### src/rtl/peak_frame_tx.sv
// peak_frame_tx: snapshots the per-window peak after a settle delay and streams it
// as a 9-byte checksummed frame over a byte valid/ready link, counting dropped windows.
module peak_frame_tx #(
    parameter int         CAPTURE_DLY = 3,
    parameter logic [7:0] SYNC_BYTE   = 8'hA5
) (
    input  logic        clk,
    input  logic        rst,
    input  logic        win_pulse,
    input  logic [47:0] peak_in,
    output logic [7:0]  tx_data,
    output logic        tx_valid,
    input  logic        tx_ready,
    output logic        busy,
    output logic [7:0]  seq_num,
    output logic [15:0] overrun_cnt
);
    typedef enum logic [1:0] {IDLE, WAIT, SEND} state_t;
    state_t      state;
    logic [3:0]  cnt;
    logic [3:0]  idx;
    logic [47:0] snap;
    logic [7:0]  fseq;
    logic [7:0]  chk;
    logic [7:0]  next_byte;
    logic [71:0] frame;
    logic        last;
    logic        accept;
    assign chk = fseq ^ snap[47:40] ^ snap[39:32] ^ snap[31:24] ^ snap[23:16] ^ snap[15:8] ^ snap[7:0];
    assign frame = {SYNC_BYTE, fseq, snap, chk};
    // byte idx+1 of the frame, loaded into tx_data on each handshake
    assign next_byte = 8'(frame >> {4'd7 - idx, 3'b000});
    assign last = state == SEND && tx_valid && tx_ready && idx == 4'd8;
    assign accept = win_pulse && (state == IDLE || last);
    always_ff @(posedge clk) begin
        if (rst) begin
            state       <= IDLE;
            cnt         <= '0;
            idx         <= '0;
            snap        <= '0;
            fseq        <= '0;
            tx_data     <= '0;
            tx_valid    <= 1'b0;
            busy        <= 1'b0;
            seq_num     <= '0;
            overrun_cnt <= '0;
        end else begin
            if (win_pulse)
                seq_num <= seq_num + 8'd1;
            // a window arriving while a frame is still out is dropped; only its count survives
            if (win_pulse && !accept && overrun_cnt != 16'hFFFF)
                overrun_cnt <= overrun_cnt + 16'd1;
            if (accept) begin
                state <= WAIT;
                cnt   <= 4'(CAPTURE_DLY - 1);
                fseq  <= seq_num + 8'd1;
                busy  <= 1'b1;
            end
            case (state)
                WAIT: begin
                    if (cnt == 4'd0) begin
                        snap     <= peak_in;
                        idx      <= '0;
                        tx_data  <= SYNC_BYTE;
                        tx_valid <= 1'b1;
                        state    <= SEND;
                    end else begin
                        cnt <= cnt - 4'd1;
                    end
                end
                SEND: begin
                    if (tx_valid && tx_ready) begin
                        if (idx == 4'd8) begin
                            tx_valid <= 1'b0;
                            tx_data  <= '0;
                            if (!win_pulse) begin
                                state <= IDLE;
                                busy  <= 1'b0;
                            end
                        end else begin
                            idx     <= idx + 4'd1;
                            tx_data <= next_byte;
                        end
                    end
                end
                default: ;
            endcase
        end
    end
endmodule

### config.mk
export PLATFORM = ihp-sg13g2
export DESIGN_NAME = peak_frame_tx
export DESIGN_NICKNAME = d
export VERILOG_FILES = /design/src/rtl/peak_frame_tx.sv
export SDC_FILE = /design/constraint.sdc
export NUM_CORES = 1
export LEC_CHECK = 0
export ABC_AREA = 1
export BUFFER_PORTS_ARGS = -buffer_cell sg13g2_buf_2
export CORE_MARGIN = 22
export CORE_UTILIZATION = 35
export DETAILED_ROUTE_END_ITERATION = 8
export PLACE_DENSITY = 0.66
export REMOVE_ABC_BUFFERS = 1
export SLEW_MARGIN = 20
export SYNTH_ARGS = -nofsm -noshare
export SYNTH_HDL_FRONTEND = slang
export SYNTH_SLANG_ARGS = --single-unit
### constraint.sdc
create_clock -name clk -period 1.7 [get_ports clk]
set_clock_uncertainty 0.1 [all_clocks]
set_input_delay 0 -clock clk [delete_from_list [all_inputs] [get_ports clk]]
set_output_delay 0 -clock clk [all_outputs]
set_load 0.02 [all_outputs]
# Yosys cells after proc, flatten, opt, wreduce, memory -nomap -nowiden
# Cells that the tools add are included.
# word_totals
ff_bits	100
inputBits	52
elab_cells	72
# classes
addsub	5
n_eq_ne	8
n_shift	1
n_mux	26
bitwise_logic	6
reduce_logical	16
# op_table
op	n
$shr 72x7->8	1
$xor 8x8->8	6
$mux 4	6
$mux 8	3
$add 16x1->16 const B	1
$ne 16x16->1 const B	1
$pmux 8 s2	1
$mux 2	5
$add 8x1->8 const B	1
$mux 1	8
$pmux 4 s2	1
$reduce_and 4->1	2
$logic_and 1x1->1	7
$add 4x1->4 const B	1
$eq 4x4->1 const B	1
$logic_not 4->1	1
$ne 2x1->1 const B	2
$ne 2x2->1 const B	2
$pmux 2 s2	1
$sub 3x4->4 const A	1
$sub 4x1->4 const B	1
$reduce_and 3->1	1
$eq 2x1->1 const B	1
$eq 2x2->1 const B	1
6 further kinds	6

# Longest topological paths before layout
# Gate-level depths: netlist of the first run.
# depth
depth_word	11
depth_mapped	12
mapped_depth_nobuf	12

# Worst setup path after synthesis of the first run
# No wires, ideal clock.
# synth_timing
kind	flip-flop to flip-flop
from	register overrun_cnt[1]
to	register overrun_cnt[11]
setup_time_ns	0.120
t_arrival_ns	1.216
slack_ns	0.264
path_stages_with_launch	11
n_path_buf	2
synth_period_minus_slack_ns	1.436
path_cell_list	dfrbpq_1 > nand2_2 > nor3_2 > nand4_1 > nor3_2 > nand4_1 > buf_2 > buf_8 > nand3_1 > nand2_1 > nor2_1
# synth_via
elab_chain_len	2
word_cells_on_any_way	3
# synth_lines
element	line	rtl
start, declared	16	output logic [15:0] overrun_cnt
start signal, assigned	52	overrun_cnt <= overrun_cnt + 16'd1;
parallel branches: the longest is 2 deep, another holds $add 16x1->16	-	
# Several ways; the timed one is not identified.
# A chain may end at the register's enable or synchronous reset.

# Worst setup path in the final report of the first run
# layout_timing
from	register overrun_cnt[1]
to	register overrun_cnt[12]
# Same word-level chain as after synthesis.

==> results of run 1 <==
-- cells by family (layout without fill, tap and decap cells) --
logic type	count (synthesis)	count (layout)
AO/OA/AOI/OAI	200	200
XOR/XNOR	44	44
AND/OR/NAND/NOR	220	220
buffers and inverters	129	330
flip-flops	100	100
other	1	100
-- per-layer routing --
metal	vias to the layer above	global-route usage	part of all wire
Metal5	-	0	0
Metal4	0	0	0.028
Metal3	103	0.1017	0.43
Metal2	2192	0.1641	0.54
Metal1	2848	-	-
-- stage by stage --
stage	hold WS (ns)	instances	setup slack, ns	instance area (um2)
finish	0.02606	994	0.1005	13420
global route	0.04077	994	-0.003306	13420
CTS	0.006314	984	0.1102	13340
detailed placement	0.06613	905	0.1172	11710
global placement	0.06403	905	0.1373	11710
floorplan	-0.04728	761	-0.5065	10490
-- cell usage in the layout, fill, tap and decap left out, types with 2 or more instances in the layout --
cell type,count
nand3b_1,2
nand2_2,5
xnor2_1,32
a21oi_1,110
nor2_2,4
dlygate4sd3_1,50
or2_1,8
nand2_1,102
inv_4,2
nand4_1,3
tiehi,100
dfrbpq_1,99
nor2b_2,2
nor2_1,45
buf_2,92
o21ai_1,72
xor2_1,12
nand3_1,33
nor3_1,6
buf_1,61
inv_1,106
nor2b_1,6
nor3_2,2
buf_16,16
a221oi_1,16
-- cells in the mapped netlist, types with 3 or more instances --
library cell | count | area share
a21oi_1 | 110 | 0.099
nand2_1 | 102 | 0.074
dfrbpq_1 | 100 | 0.49
inv_1 | 94 | 0.051
o21ai_1 | 72 | 0.065
nor2_1 | 45 | 0.032
nand3_1 | 33 | 0.030
xnor2_1 | 32 | 0.046
buf_1 | 26 | 0.019
a221oi_1 | 16 | 0.023
xor2_1 | 12 | 0.017
or2_1 | 8 | 0.0072
nor2b_1 | 7 | 0.0063
nor3_1 | 6 | 0.0054
nand2_2 | 5 | 0.0054
nor2_2 | 4 | 0.0043
buf_8 | 3 | 0.0070
nand4_1 | 3 | 0.0032
-- repair_timing --
action                                 in CTS  in global routing
endpoints found under the hold margin      67                  0
setup buffers                               0                 10
gates resized for setup                     0                  4
hold buffers                               50                  0
setup endpoints to repair                   0                 11
-- final cells by class --
class / count / area, um2 / share of cell area
clock inverter: 12 / 65.32 / 0.004867
multi-input combinational: 464 / 4331 / 0.3227
clock buffer: 17 / 749.3 / 0.05583
inverter: 97 / 540.7 / 0.04029
timing repair buffer: 204 / 2108 / 0.1571
sequential: 100 / 4901 / 0.3651
tie: 100 / 725.8 / 0.05408
-- how the worst max path moves through the flow --
stage                      endpoint           start
finish              overrun_cnt[12]  overrun_cnt[1]
global route        overrun_cnt[10]  overrun_cnt[0]
CTS                  overrun_cnt[1]  overrun_cnt[1]
detailed placement   overrun_cnt[4]  overrun_cnt[1]
global placement     overrun_cnt[3]  overrun_cnt[1]
floorplan                    idx[3]          cnt[0]
-- where the power goes --
part	internal, mW	switching (mW)
clock	1.43	0.724
sequential	3.53	0.155
combinational	0.427	0.580
total	5.39	1.46
-- sequential cells by signal, indices dropped and copies added, names as in the netlist --
register	flops
busy	1
state	2
idx	4
snap	48
seq_num	8
tx_data	8
tx_valid	1
fseq	8
overrun_cnt	16
cnt	4
-- worst register-to-register path: stages, from the launching register on --
cell	delay, ns
dfrbpq_2	0.21
nand2_2	0.09
nor3_2	0.12
nand4_1	0.20
nor3_2	0.15
nand4_1	0.21
buf_2	0.16
buf_1	0.08
nand2_2	0.05
nor2_1	0.04
nor2_1	0.05
nor2_1	0.04
==> summary.txt, run 1 <==
Status
  • Status: finished, violations left
  • Violated checks: max-fanout violations

Global routing
  • Grt ovf: 0
  • Vias in the first global route: about 5400
  • Largest net degree at the start of global routing: 17
  • Initial antenna violation count: 0
  • Gr usage total: 0.06467
  • First-pass GRT wire length: about 34000 um

Synthesis
  • Synth unique cells: 30
  • Seq cells post-synth: 100
  • Post-synthesis mux area share: 0
  • Syn Area/Cell: ~15 um2
  • Post-synthesis sequential area ratio: 0.4867
  • Simple-Gate Fraction of Synth Area: 0.1770
  • Largest family of logic cells by synthesized area: compound AO/OA/AOI/OAI gates
  • Compound-Gate Fraction of Synth Area: 0.1894
  • Yosys synthesis warning count: 1
  • XOR/XNOR Fraction of Synth Area: 0.06345
  • Synth Flop Type: dfrbpq_1
  • Syn Inst Count: 694
  • Synth Cell Area: 0.01007 mm2

Route
  • Vias: 5143
  • Routed Antenna Nets: 0
  • DR vias/cell: just over 5
  • DRT Pass-1 Iters: 4
  • DR WL/cell: between 20 and 25 um
  • Metal3 wire length: 9123 um
  • Metal2 WL: between 10000 and 15000 um
  • # DRC: 0
  • Metal4 WL: 594 um
  • DR iter-0 viols: 181
  • DRT Wirelength: ~21000 um

Floorplanning
  • Full die area: around 0.046 mm2
  • Tapcell count: 0
  • Number of cell rows: 44
  • I/O pin count: 86
  • DIE WIDTH: about 210 um
  • Core area: about 0.028 mm2
  • Initial core utilization: 0.3572
  • Die Y: 213.6 um

Power
  • Peak supply drop: between 6000 and 7000 uV
  • Pwr per Cell Area: roughly 510 mW/mm2
  • Pwr Total: a little under 7 mW
  • Leak Pwr: about 990 nW

STA
  • Fin Setup TNS: 0 ns
  • Setup Viol. Count Final: 0
  • Crit path time final: 1.599 ns
  • Final Hold Viols: 0
  • Slew margin rel.: 0.8468
  • Tightest Pin Transition: between 0.3 and 0.4 ns
  • Max frequency: approximately 630 MHz
  • Max Slew Vio Count: 0
  • Max-fanout violation count: 1
  • Final period util: 0.9409

Setup path
  • Stages on worst setup path: 11
  • CP cell instances: nand2_2 -> nor3_2 -> nand4_1 -> nor3_2 -> nand4_1 -> buf_2 -> buf_1 -> nand2_2 -> nor2_1 -> nor2_1 -> nor2_1
  • R2r endpoint: overrun_cnt[12]
  • Most used cell, CP: nor2_1
  • FF-to-FF Start: overrun_cnt[1]
  • CP bufs+invs: 2
  • Worst Reg-to-Reg Cells: 11
  • Flop2flop setup slack: just over 0.1 ns
  • WP data arrival: 1.69 ns
  • Worst Setup Start Kind: flop
  • CP max-delay cell: dfrbpq_2
  • Top Family by Delay on Critical Path: simple AND/OR/NAND/NOR gates
  • Slowest stage delay, CP: about 0.21 ns
  • Req. time, crit path: around 1.8 ns
  • Worst-path fanout max: 7
  • Crit end category: flop
  • Critical path type: flop to flop

Placement
  • Routability cong.: 0.4954
  • Hpwl dp: between 15000 and 20000 um
  • I/O Buffers: between 80 and 90

Run
  • Max_cap viols: 0

Layout
  • Antenna cells: 0
  • Fill cell count: roughly 1700
  • Final core utilization: 0.4762
  • Share of cells above drive strength 1: 0.1288
  • Final net count: 1036
  • Area Growth Syn to Fin: 33.33%

Worst hold path
  • Worst hold start: tx_ready
  • Hold path depth: 4
  • Hold/Removal Path Class: input pin to flop
  • Hold path endpoint: tx_valid

Clock tree
  • TritonCTS clock tree: built
  • Clock transition at the registers of the reported paths: 0.03 ns
  • Clock Latency Late Sink: roughly 0.3 ns
  • CTS Buffer Depth: 2
  • CTS buffer count: 17
  • CTS sink count: 100
  • Number of H-tree levels: 4
  • CTS root buf: buf_8
Note: power is estimated with default switching activity, not from simulation.
==> run 2, diff against run 1 <==
ABC_AREA = default   (was 1)
==> run 2 against run 1 <==
Effect of this change: the flow still finishes with violations (max-fanout violations); synthesized cell count down 6.5%; sequential power shrank 6.0%; routed wire length is 4.0% lower; largest cell class is now multi-input combinational cells.
==> summary.txt, run 2 <==
Status
  • Status: finished, violations left (unchanged)
  • Violated checks: max-fanout violations (unchanged)

Layout
  • Commonest non-fill, non-tap cell in the layout: nand2_1 (was a21oi_1)
  • Final core utilization: 0.4660 (was 0.4762)
  • Antenna cells: 0 (unchanged)
  • Share of cells above drive strength 1: 0.1165 (was 0.1288)
  • Final net count: 969 (was 1036)
  • Cell area after layout: 0.01355 mm2 (was 0.01342 mm2)
  • Top Registers: snap x48, overrun_cnt x16 (unchanged)
  • Largest register FFs: 48 (unchanged)
  • Post-Layout Cell Count: 927 (was 994)
  • Commonest non-fill, non-tap cells in the layout: 117 x nand2_1, 100 x dfrbpq_1, 100 x tiehi, 85 x buf_2, 77 x a21oi_1 (was 110 x a21oi_1, 106 x inv_1, 102 x nand2_1, 100 x tiehi, 99 x dfrbpq_1)
  • Top reg by flops: snap (unchanged)
  • Area Growth Syn to Fin: 31.75% (was 33.33%)

Setup path
  • Worst Reg-to-Reg Cells: 7 (was 11)
  • FF-to-FF Start: state[1] (was overrun_cnt[1])
  • CP max-delay cell: and4_1 (was dfrbpq_2)
  • Worst-path fanout max: 8 (was 7)
  • Critical path type: flop to flop (unchanged)
  • Slowest stage delay, CP: 0.32 ns (was 0.21 ns)
  • CP bufs+invs: 2 (unchanged)
  • Most used cell, CP: buf_1 (was nor2_1)
  • Crit end category: flop (unchanged)
  • Worst setup path end: fseq[3] (was overrun_cnt[12])
  • R2r endpoint: fseq[3] (was overrun_cnt[12])
  • Stages on worst setup path: 7 (was 11)
  • CP cell instances: nor2b_1 -> and4_1 -> o21ai_1 -> buf_1 -> buf_1 -> nor2_1 -> nor3_1 (was nand2_2 -> nor3_2 -> nand4_1 -> nor3_2 -> nand4_1 -> buf_2 -> buf_1 -> nand2_2 -> nor2_1 -> nor2_1 -> nor2_1)
  • WP data arrival: 1.65 ns (was 1.69 ns)
  • Top Family by Delay on Critical Path: simple AND/OR/NAND/NOR gates (unchanged)
  • Worst Setup SP: state[1] (was overrun_cnt[1])
  • Worst Setup Start Kind: flop (unchanged)
  • Flop2flop setup slack: 0.13 ns (was 0.10 ns)
  • Req. time, crit path: 1.78 ns (was 1.79 ns)

Synthesis
  • Post-synthesis sequential area ratio: 0.4764 (was 0.4867)
  • Yosys synthesis warning count: 1 (unchanged)
  • Syn Area/Cell: 15.84 um2 (was 14.50 um2)
  • Synth unique cells: 31 (was 30)
  • Top cell type's share of synthesized area: 0.4764 (was 0.4867)
  • Top-count cell post-synth: nand2_1 (was a21oi_1)
  • Synth Cell Area: 0.01028 mm2 (was 0.01007 mm2)
  • Syn Inst Count: 649 (was 694)
  • Largest cells by area after synthesis: dfrbpq_1 48%, nand2_1 8.3%, a21oi_1 6.8% (was dfrbpq_1 49%, a21oi_1 9.9%, nand2_1 7.4%)
  • Seq cells post-synth: 100 (unchanged)
  • Synth Flop Type: dfrbpq_1 (unchanged)
  • Top cells by count, synth: 117 x nand2_1, 100 x dfrbpq_1, 77 x a21oi_1, 43 x xnor2_1, 38 x buf_1 (was 110 x a21oi_1, 102 x nand2_1, 100 x dfrbpq_1, 94 x inv_1, 72 x o21ai_1)
  • Synth area leader: dfrbpq_1 (unchanged)

Worst hold path
  • Hold/Removal Path Class: input pin to flop (unchanged)
  • Worst hold start: peak_in[24] (was tx_ready)
  • Hold path depth: 4 (unchanged)

Floorplanning
  • DIE WIDTH: 215.4 um (was 213.6 um)
  • Die Y: 215.4 um (was 213.6 um)
  • Initial core utilization: 0.3537 (was 0.3572)
  • Tapcell count: 0 (unchanged)
  • I/O pin count: 86 (unchanged)
  • Number of cell rows: 45 (was 44)
  • Full die area: 0.04640 mm2 (was 0.04562 mm2)
  • Core area: 0.02907 mm2 (was 0.02818 mm2)

Route
  • DR vias/cell: 5.314 (was 5.174)
  • # DRC: 0 (unchanged)
  • Vias: 4926 (was 5143)
  • DR iter-0 viols: 145 (was 181)
  • DR WL/cell: 22.11 um (was 21.48 um)
  • DRT Pass-1 Iters: 4 (unchanged)
  • Routed Antenna Nets: 0 (unchanged)
  • DRT Wirelength: 20500 um (was 21350 um)

STA
  • Final Hold Viols: 0 (unchanged)
  • Worst hold slack: 0.1470 ns (was 0.02606 ns)
  • Tightest Pin Transition: 0.3992 ns (was 0.3841 ns)
  • Max frequency: 636.8 MHz (was 625.2 MHz)
  • RSZ-0062 raised after global routing: no
  • Max-fanout violation count: 1 (unchanged)
  • Post-route setup slack: 0.1297 ns (was 0.1005 ns)
  • Crit path time final: 1.570 ns (was 1.599 ns)
  • Fin Setup TNS: 0 ns (unchanged)
  • Setup Viol. Count Final: 0 (unchanged)
  • Slew margin rel.: 0.8408 (was 0.8468)
  • Final period util: 0.9237 (was 0.9409)
  • Max Slew Vio Count: 0 (unchanged)

Clock tree
  • Clock transition at the registers of the reported paths: 0.03 ns (about the same)
  • Number of H-tree levels: 4 (unchanged)
  • CTS root buf: buf_8 (unchanged)
  • TritonCTS clock tree: built (unchanged)
  • Post-CTS resize count: 0 (unchanged)
  • CTS sink count: 100 (unchanged)
  • Clock Latency Late Sink: 0.30 ns (about the same)
  • CTS Buffer Depth: 2 (unchanged)
  • CTS buffer count: 17 (unchanged)

Run
  • Max_cap viols: 0 (unchanged)

Placement
  • Routability cong.: 0.5266 (was 0.4954)
  • Pre-CTS setup slack: 0.1547 ns (was 0.1172 ns)
  • I/O Buffers: 85 (unchanged)
  • Placed Area: 0.01190 mm2 (was 0.01171 mm2)
  • Hpwl dp: 16020 um (was 16690 um)
  • Placed Cells incl. Taps: 847 (was 905)

Power
  • Pwr per Cell Area: 464.9 mW/mm2 (was 510.2 mW/mm2)
  • Pwr Total: 6.297 mW (was 6.847 mW)
  • Peak supply drop: 18860 uV (was 6243 uV)
  • Leak Pwr: 1042 nW (was 985.7 nW)

Global routing
  • Initial antenna violation count: 0 (unchanged)
  • Largest net degree at the start of global routing: 17 (unchanged)
  • Gr usage total: 0.06139 (was 0.06467)
  • Vias in the first global route: 5165 (was 5365)
  • First-pass GRT wire length: 32500 um (was 33630 um)
  • Grt ovf: 0 (unchanged)
## run 2: repair_timing
action / 4_1_cts / 5_1_grt
endpoints found under the hold margin: 63 / 0
setup buffers: 0 / 0
hold buffers: 51 / 0
## run 2: worst register-to-register path, stage by stage (launching register included)
cell,delay [ns]
dfrbpq_1,0.23
nor2b_1,0.21
and4_1,0.32
o21ai_1,0.19
buf_1,0.17
buf_1,0.11
nor2_1,0.08
nor3_1,0.04
## run 2: cell families (layout without fill, tap and decap cells)
| kind of cell | Yosys count | in the layout | synth area share |
|---|---|---|---|
| flops | 100 | 100 | 0.4764 |
| buf+inv | 59 | 238 | 0.04164 |
| compound gates | 108 | 108 | 0.1015 |
| xor+xnor | 56 | 56 | 0.07905 |
| mux | 21 | 21 | 0.04482 |
| simple gates | 304 | 304 | 0.2559 |
| other cells | 1 | 100 | 0.0007058 |
## run 2: metal layers
metal	routed length (um)	track usage	up-vias
Metal2	11060	0.1516	2146
Metal3	9158	0.09972	52
Metal4	280	0	0
Metal5	0	0	-
Metal1	-	-	2728
## run 2: report_power, final
group	total, mW	switching (mW)	internal, mW
Sequential	3.47	0.0890	3.38
Combinational	0.672	0.334	0.338
Clock	2.16	0.729	1.43
Total	6.30	1.15	5.15
## run 2: worst min-delay path by stage
| stage | endpoint | slack [ns] |
|---|---|---|
| after floorplan | busy | -0.05 |
| after global placement | snap[26] | 0.07 |
| after detailed placement | snap[27] | 0.08 |
| after CTS | snap[34] | 0.12 |
| after global routing | snap[27] | 0.13 |
| final | snap[24] | 0.15 |
## run 2: area by class of cell
| cell class | count | area, um2 |
|---|---|---|
| Clock buffer | 17 | 749.3 |
| Clock inverter | 12 | 65.32 |
| Fill cell | 1743 | 15520 |
| Inverter | 12 | 65.32 |
| Multi-Input combinational cell | 489 | 4948 |
| Sequential cell | 100 | 4899 |
| Tie cell | 100 | 725.8 |
| Timing Repair Buffer | 197 | 2094 |
==> run 3, diff against run 2 <==
ABC_CLOCK_PERIOD_IN_PS = 1700   (was default)
GPL_ROUTABILITY_DRIVEN = 0   (was default)
SETUP_SLACK_MARGIN = 0.15   (was default)
==> run 3 against run 2 <==
Effect of this change: the flow still finishes with violations (max-fanout violations); fmax rose by 7.6%; global-route usage is the same; cell count is 0.22% higher; worst setup slack gained 0.11 ns; critical endpoint is now tx_data[5]; highest routed layer is now Metal5.
==> summary.txt, run 3 (synthesis results as in run 2) <==
STA
  • Post-route setup slack: 0.2406 ns (was 0.1297 ns)
  • Slew margin rel.: 0.8392 (was 0.8408)
  • Final period util: 0.8584 (was 0.9237)
  • Final Hold Viols: 0 (unchanged)
  • Max-fanout violation count: 1 (unchanged)
  • Max Slew Vio Count: 0 (unchanged)
  • Crit path time final: 1.459 ns (was 1.570 ns)
  • RSZ-0062 raised after global routing: no (unchanged)
  • Worst hold slack: 0.1470 ns (about the same)
  • Max frequency: 685.2 MHz (was 636.8 MHz)
  • Setup Viol. Count Final: 0 (unchanged)
  • Tightest Pin Transition: 0.4032 ns (was 0.3992 ns)

Placement
  • Pre-CTS setup slack: 0.1547 ns (unchanged)
  • I/O Buffers: 85 (unchanged)
  • Hpwl dp: 16020 um (unchanged)

Global routing
  • First-pass GRT wire length: 32500 um (unchanged)
  • Largest net degree at the start of global routing: 17 (unchanged)
  • Initial antenna violation count: 0 (unchanged)
  • Vias in the first global route: 5165 (unchanged)
  • Grt ovf: 0 (unchanged)
  • Gr usage total: 0.06139 (unchanged)

Layout
  • Area Growth Syn to Fin: 32.06% (was 31.75%)
  • Share of cells above drive strength 1: 0.1206 (was 0.1165)
  • Final net count: 971 (was 969)
  • Antenna cells: 0 (unchanged)
  • Largest register FFs: 48 (unchanged)
  • Top Registers: snap x48, overrun_cnt x16 (unchanged)
  • Top reg by flops: snap (unchanged)
  • Commonest non-fill, non-tap cells in the layout: 117 x nand2_1, 100 x dfrbpq_1, 100 x tiehi, 86 x buf_2, 77 x a21oi_1 (was 117 x nand2_1, 100 x dfrbpq_1, 100 x tiehi, 85 x buf_2, 77 x a21oi_1)
  • Fill cell count: 1738 (was 1743)
  • Commonest non-fill, non-tap cell in the layout: nand2_1 (unchanged)

Power
  • Pwr per Cell Area: 463.9 mW/mm2 (was 464.9 mW/mm2)
  • Leak Pwr: 1040 nW (was 1042 nW)
  • Pwr Total: 6.299 mW (was 6.297 mW)
  • Peak supply drop: 18860 uV (about the same)

Clock tree
  • CTS root buf: buf_8 (unchanged)
  • CTS Buffer Depth: 2 (unchanged)
  • CTS buffer count: 17 (unchanged)
  • TritonCTS clock tree: built (unchanged)
  • Number of H-tree levels: 4 (unchanged)
  • Clock transition at the registers of the reported paths: 0.03 ns (about the same)
  • CTS sink count: 100 (unchanged)
  • Clock Latency Late Sink: 0.30 ns (about the same)

Route
  • Routed Antenna Nets: 0 (unchanged)
  • DRT Pass-1 Iters: 4 (unchanged)
  • DR iter-0 viols: 178 (was 145)
  • Vias: 4938 (was 4926)
  • DRT Wirelength: 20650 um (was 20500 um)
  • # DRC: 0 (unchanged)
  • DR vias/cell: 5.315 (was 5.314)
  • DR WL/cell: 22.23 um (was 22.11 um)

Worst hold path
  • Hold path endpoint: snap[24] (unchanged)
  • Worst hold start: peak_in[24] (unchanged)
  • Hold/Removal Path Class: input pin to flop (unchanged)
  • Hold path depth: 4 (unchanged)

Floorplanning
  • Core area: 0.02907 mm2 (unchanged)
  • DIE WIDTH: 215.4 um (unchanged)
  • Die Y: 215.4 um (unchanged)
  • I/O pin count: 86 (unchanged)
  • Full die area: 0.04640 mm2 (unchanged)
  • Number of cell rows: 45 (unchanged)
  • Tapcell count: 0 (unchanged)
  • Initial core utilization: 0.3537 (unchanged)

Run
  • Max_cap viols: 0 (unchanged)

Setup path
  • Crit end category: flop (unchanged)
  • WP data arrival: 1.52 ns (was 1.65 ns)
  • Slowest stage delay, CP: 0.26 ns (was 0.32 ns)
  • Critical path type: flop to flop (unchanged)
  • R2r endpoint: tx_data[5] (was fseq[3])
  • Worst-path fanout max: 8 (unchanged)
  • Worst Reg-to-Reg Cells: 7 (unchanged)
  • FF-to-FF Start: idx[1] (was state[1])
  • Req. time, crit path: 1.76 ns (was 1.78 ns)
  • CP cell instances: buf_1 -> buf_1 -> mux2_1 -> o21ai_1 -> nand3b_1 -> mux2_1 -> a221oi_1 (was nor2b_1 -> and4_1 -> o21ai_1 -> buf_1 -> buf_1 -> nor2_1 -> nor3_1)
  • Flop2flop setup slack: 0.24 ns (was 0.13 ns)
  • CP max-delay cell: dfrbpq_1 (was and4_1)
  • Worst Setup Start Kind: flop (unchanged)

Status
  • Violated checks: max-fanout violations (unchanged)
  • Status: finished, violations left (unchanged)
-- run 3: report_power, final --
part / switching (mW) / internal, mW
sequential: 0.0897 / 3.38
clock: 0.726 / 1.43
combinational: 0.334 / 0.341
total: 1.15 / 5.15
-- run 3: what timing repair did --
| item | 4_1_cts | 5_1_grt |
|---|---|---|
| hold buffers | 51 | 0 |
| resized for setup | 1 | 2 |
| endpoints found under the hold margin | 63 | 0 |
| setup buffers | 0 | 2 |
| pin swaps | 0 | 2 |
| setup endpoints to repair | 3 | 61 |
-- run 3: metal layers --
| metal | track usage | vias up | routed length [um] |
|---|---|---|---|
| Metal4 | 0 | 2 | 319 |
| Metal1 | - | 2731 | - |
| Metal2 | 0.1516 | 2153 | 11100 |
| Metal5 | 0 | - | 30 |
| Metal3 | 0.09972 | 52 | 9197 |
-- run 3: worst max-delay path: cells and delay by family, from the launching register on --
kind,cells,cell delay (ns)
buffers and inverters,2,0.35
and+or+nand+nor,1,0.11
AOI/OAI and AO/OA,2,0.20
DFF,1,0.26
muxes,2,0.30
-- run 3: worst max-delay path by stage --
| stage | slack [ns] | cells past startpoint | end | startpoint |
|---|---|---|---|---|
| after floorplan | -0.57 | 5 | idx[2] | cnt[1] |
| after global placement | 0.20 | 7 | snap[16] | cnt[2] |
| after detailed placement | 0.15 | 7 | fseq[3] | state[1] |
| after CTS | 0.17 | 7 | fseq[3] | state[1] |
| after global routing | 0.16 | 5 | overrun_cnt[11] | overrun_cnt[0] |
| final | 0.24 | 7 | tx_data[5] | idx[1] |
-- run 3: through the flow --
| stage | TNS [ns] | instances | instance area (um2) | utilization |
|---|---|---|---|---|
| detailed placement | 0 | 847 | 11900 | 0.4094 |
| floorplan | -21.60 | 701 | 10640 | - |
| CTS | 0 | 927 | 13550 | 0.4661 |
| finish | 0 | 929 | 13580 | 0.4672 |
| global placement | 0 | 847 | 11900 | 0.4094 |
| global route | 0 | 929 | 13580 | 0.4672 |
-- run 3: area by class of cell --
class	count	area (um2)	area share
Clock buffer	17	749.3	0.05518
Timing Repair Buffer	199	2110	0.1554
Tie cell	100	725.8	0.05345
Clock inverter	12	65.32	0.004810
Multi-Input combinational cell	489	4964	0.3656
Sequential cell	100	4899	0.3608
Inverter	12	65.32	0.004810
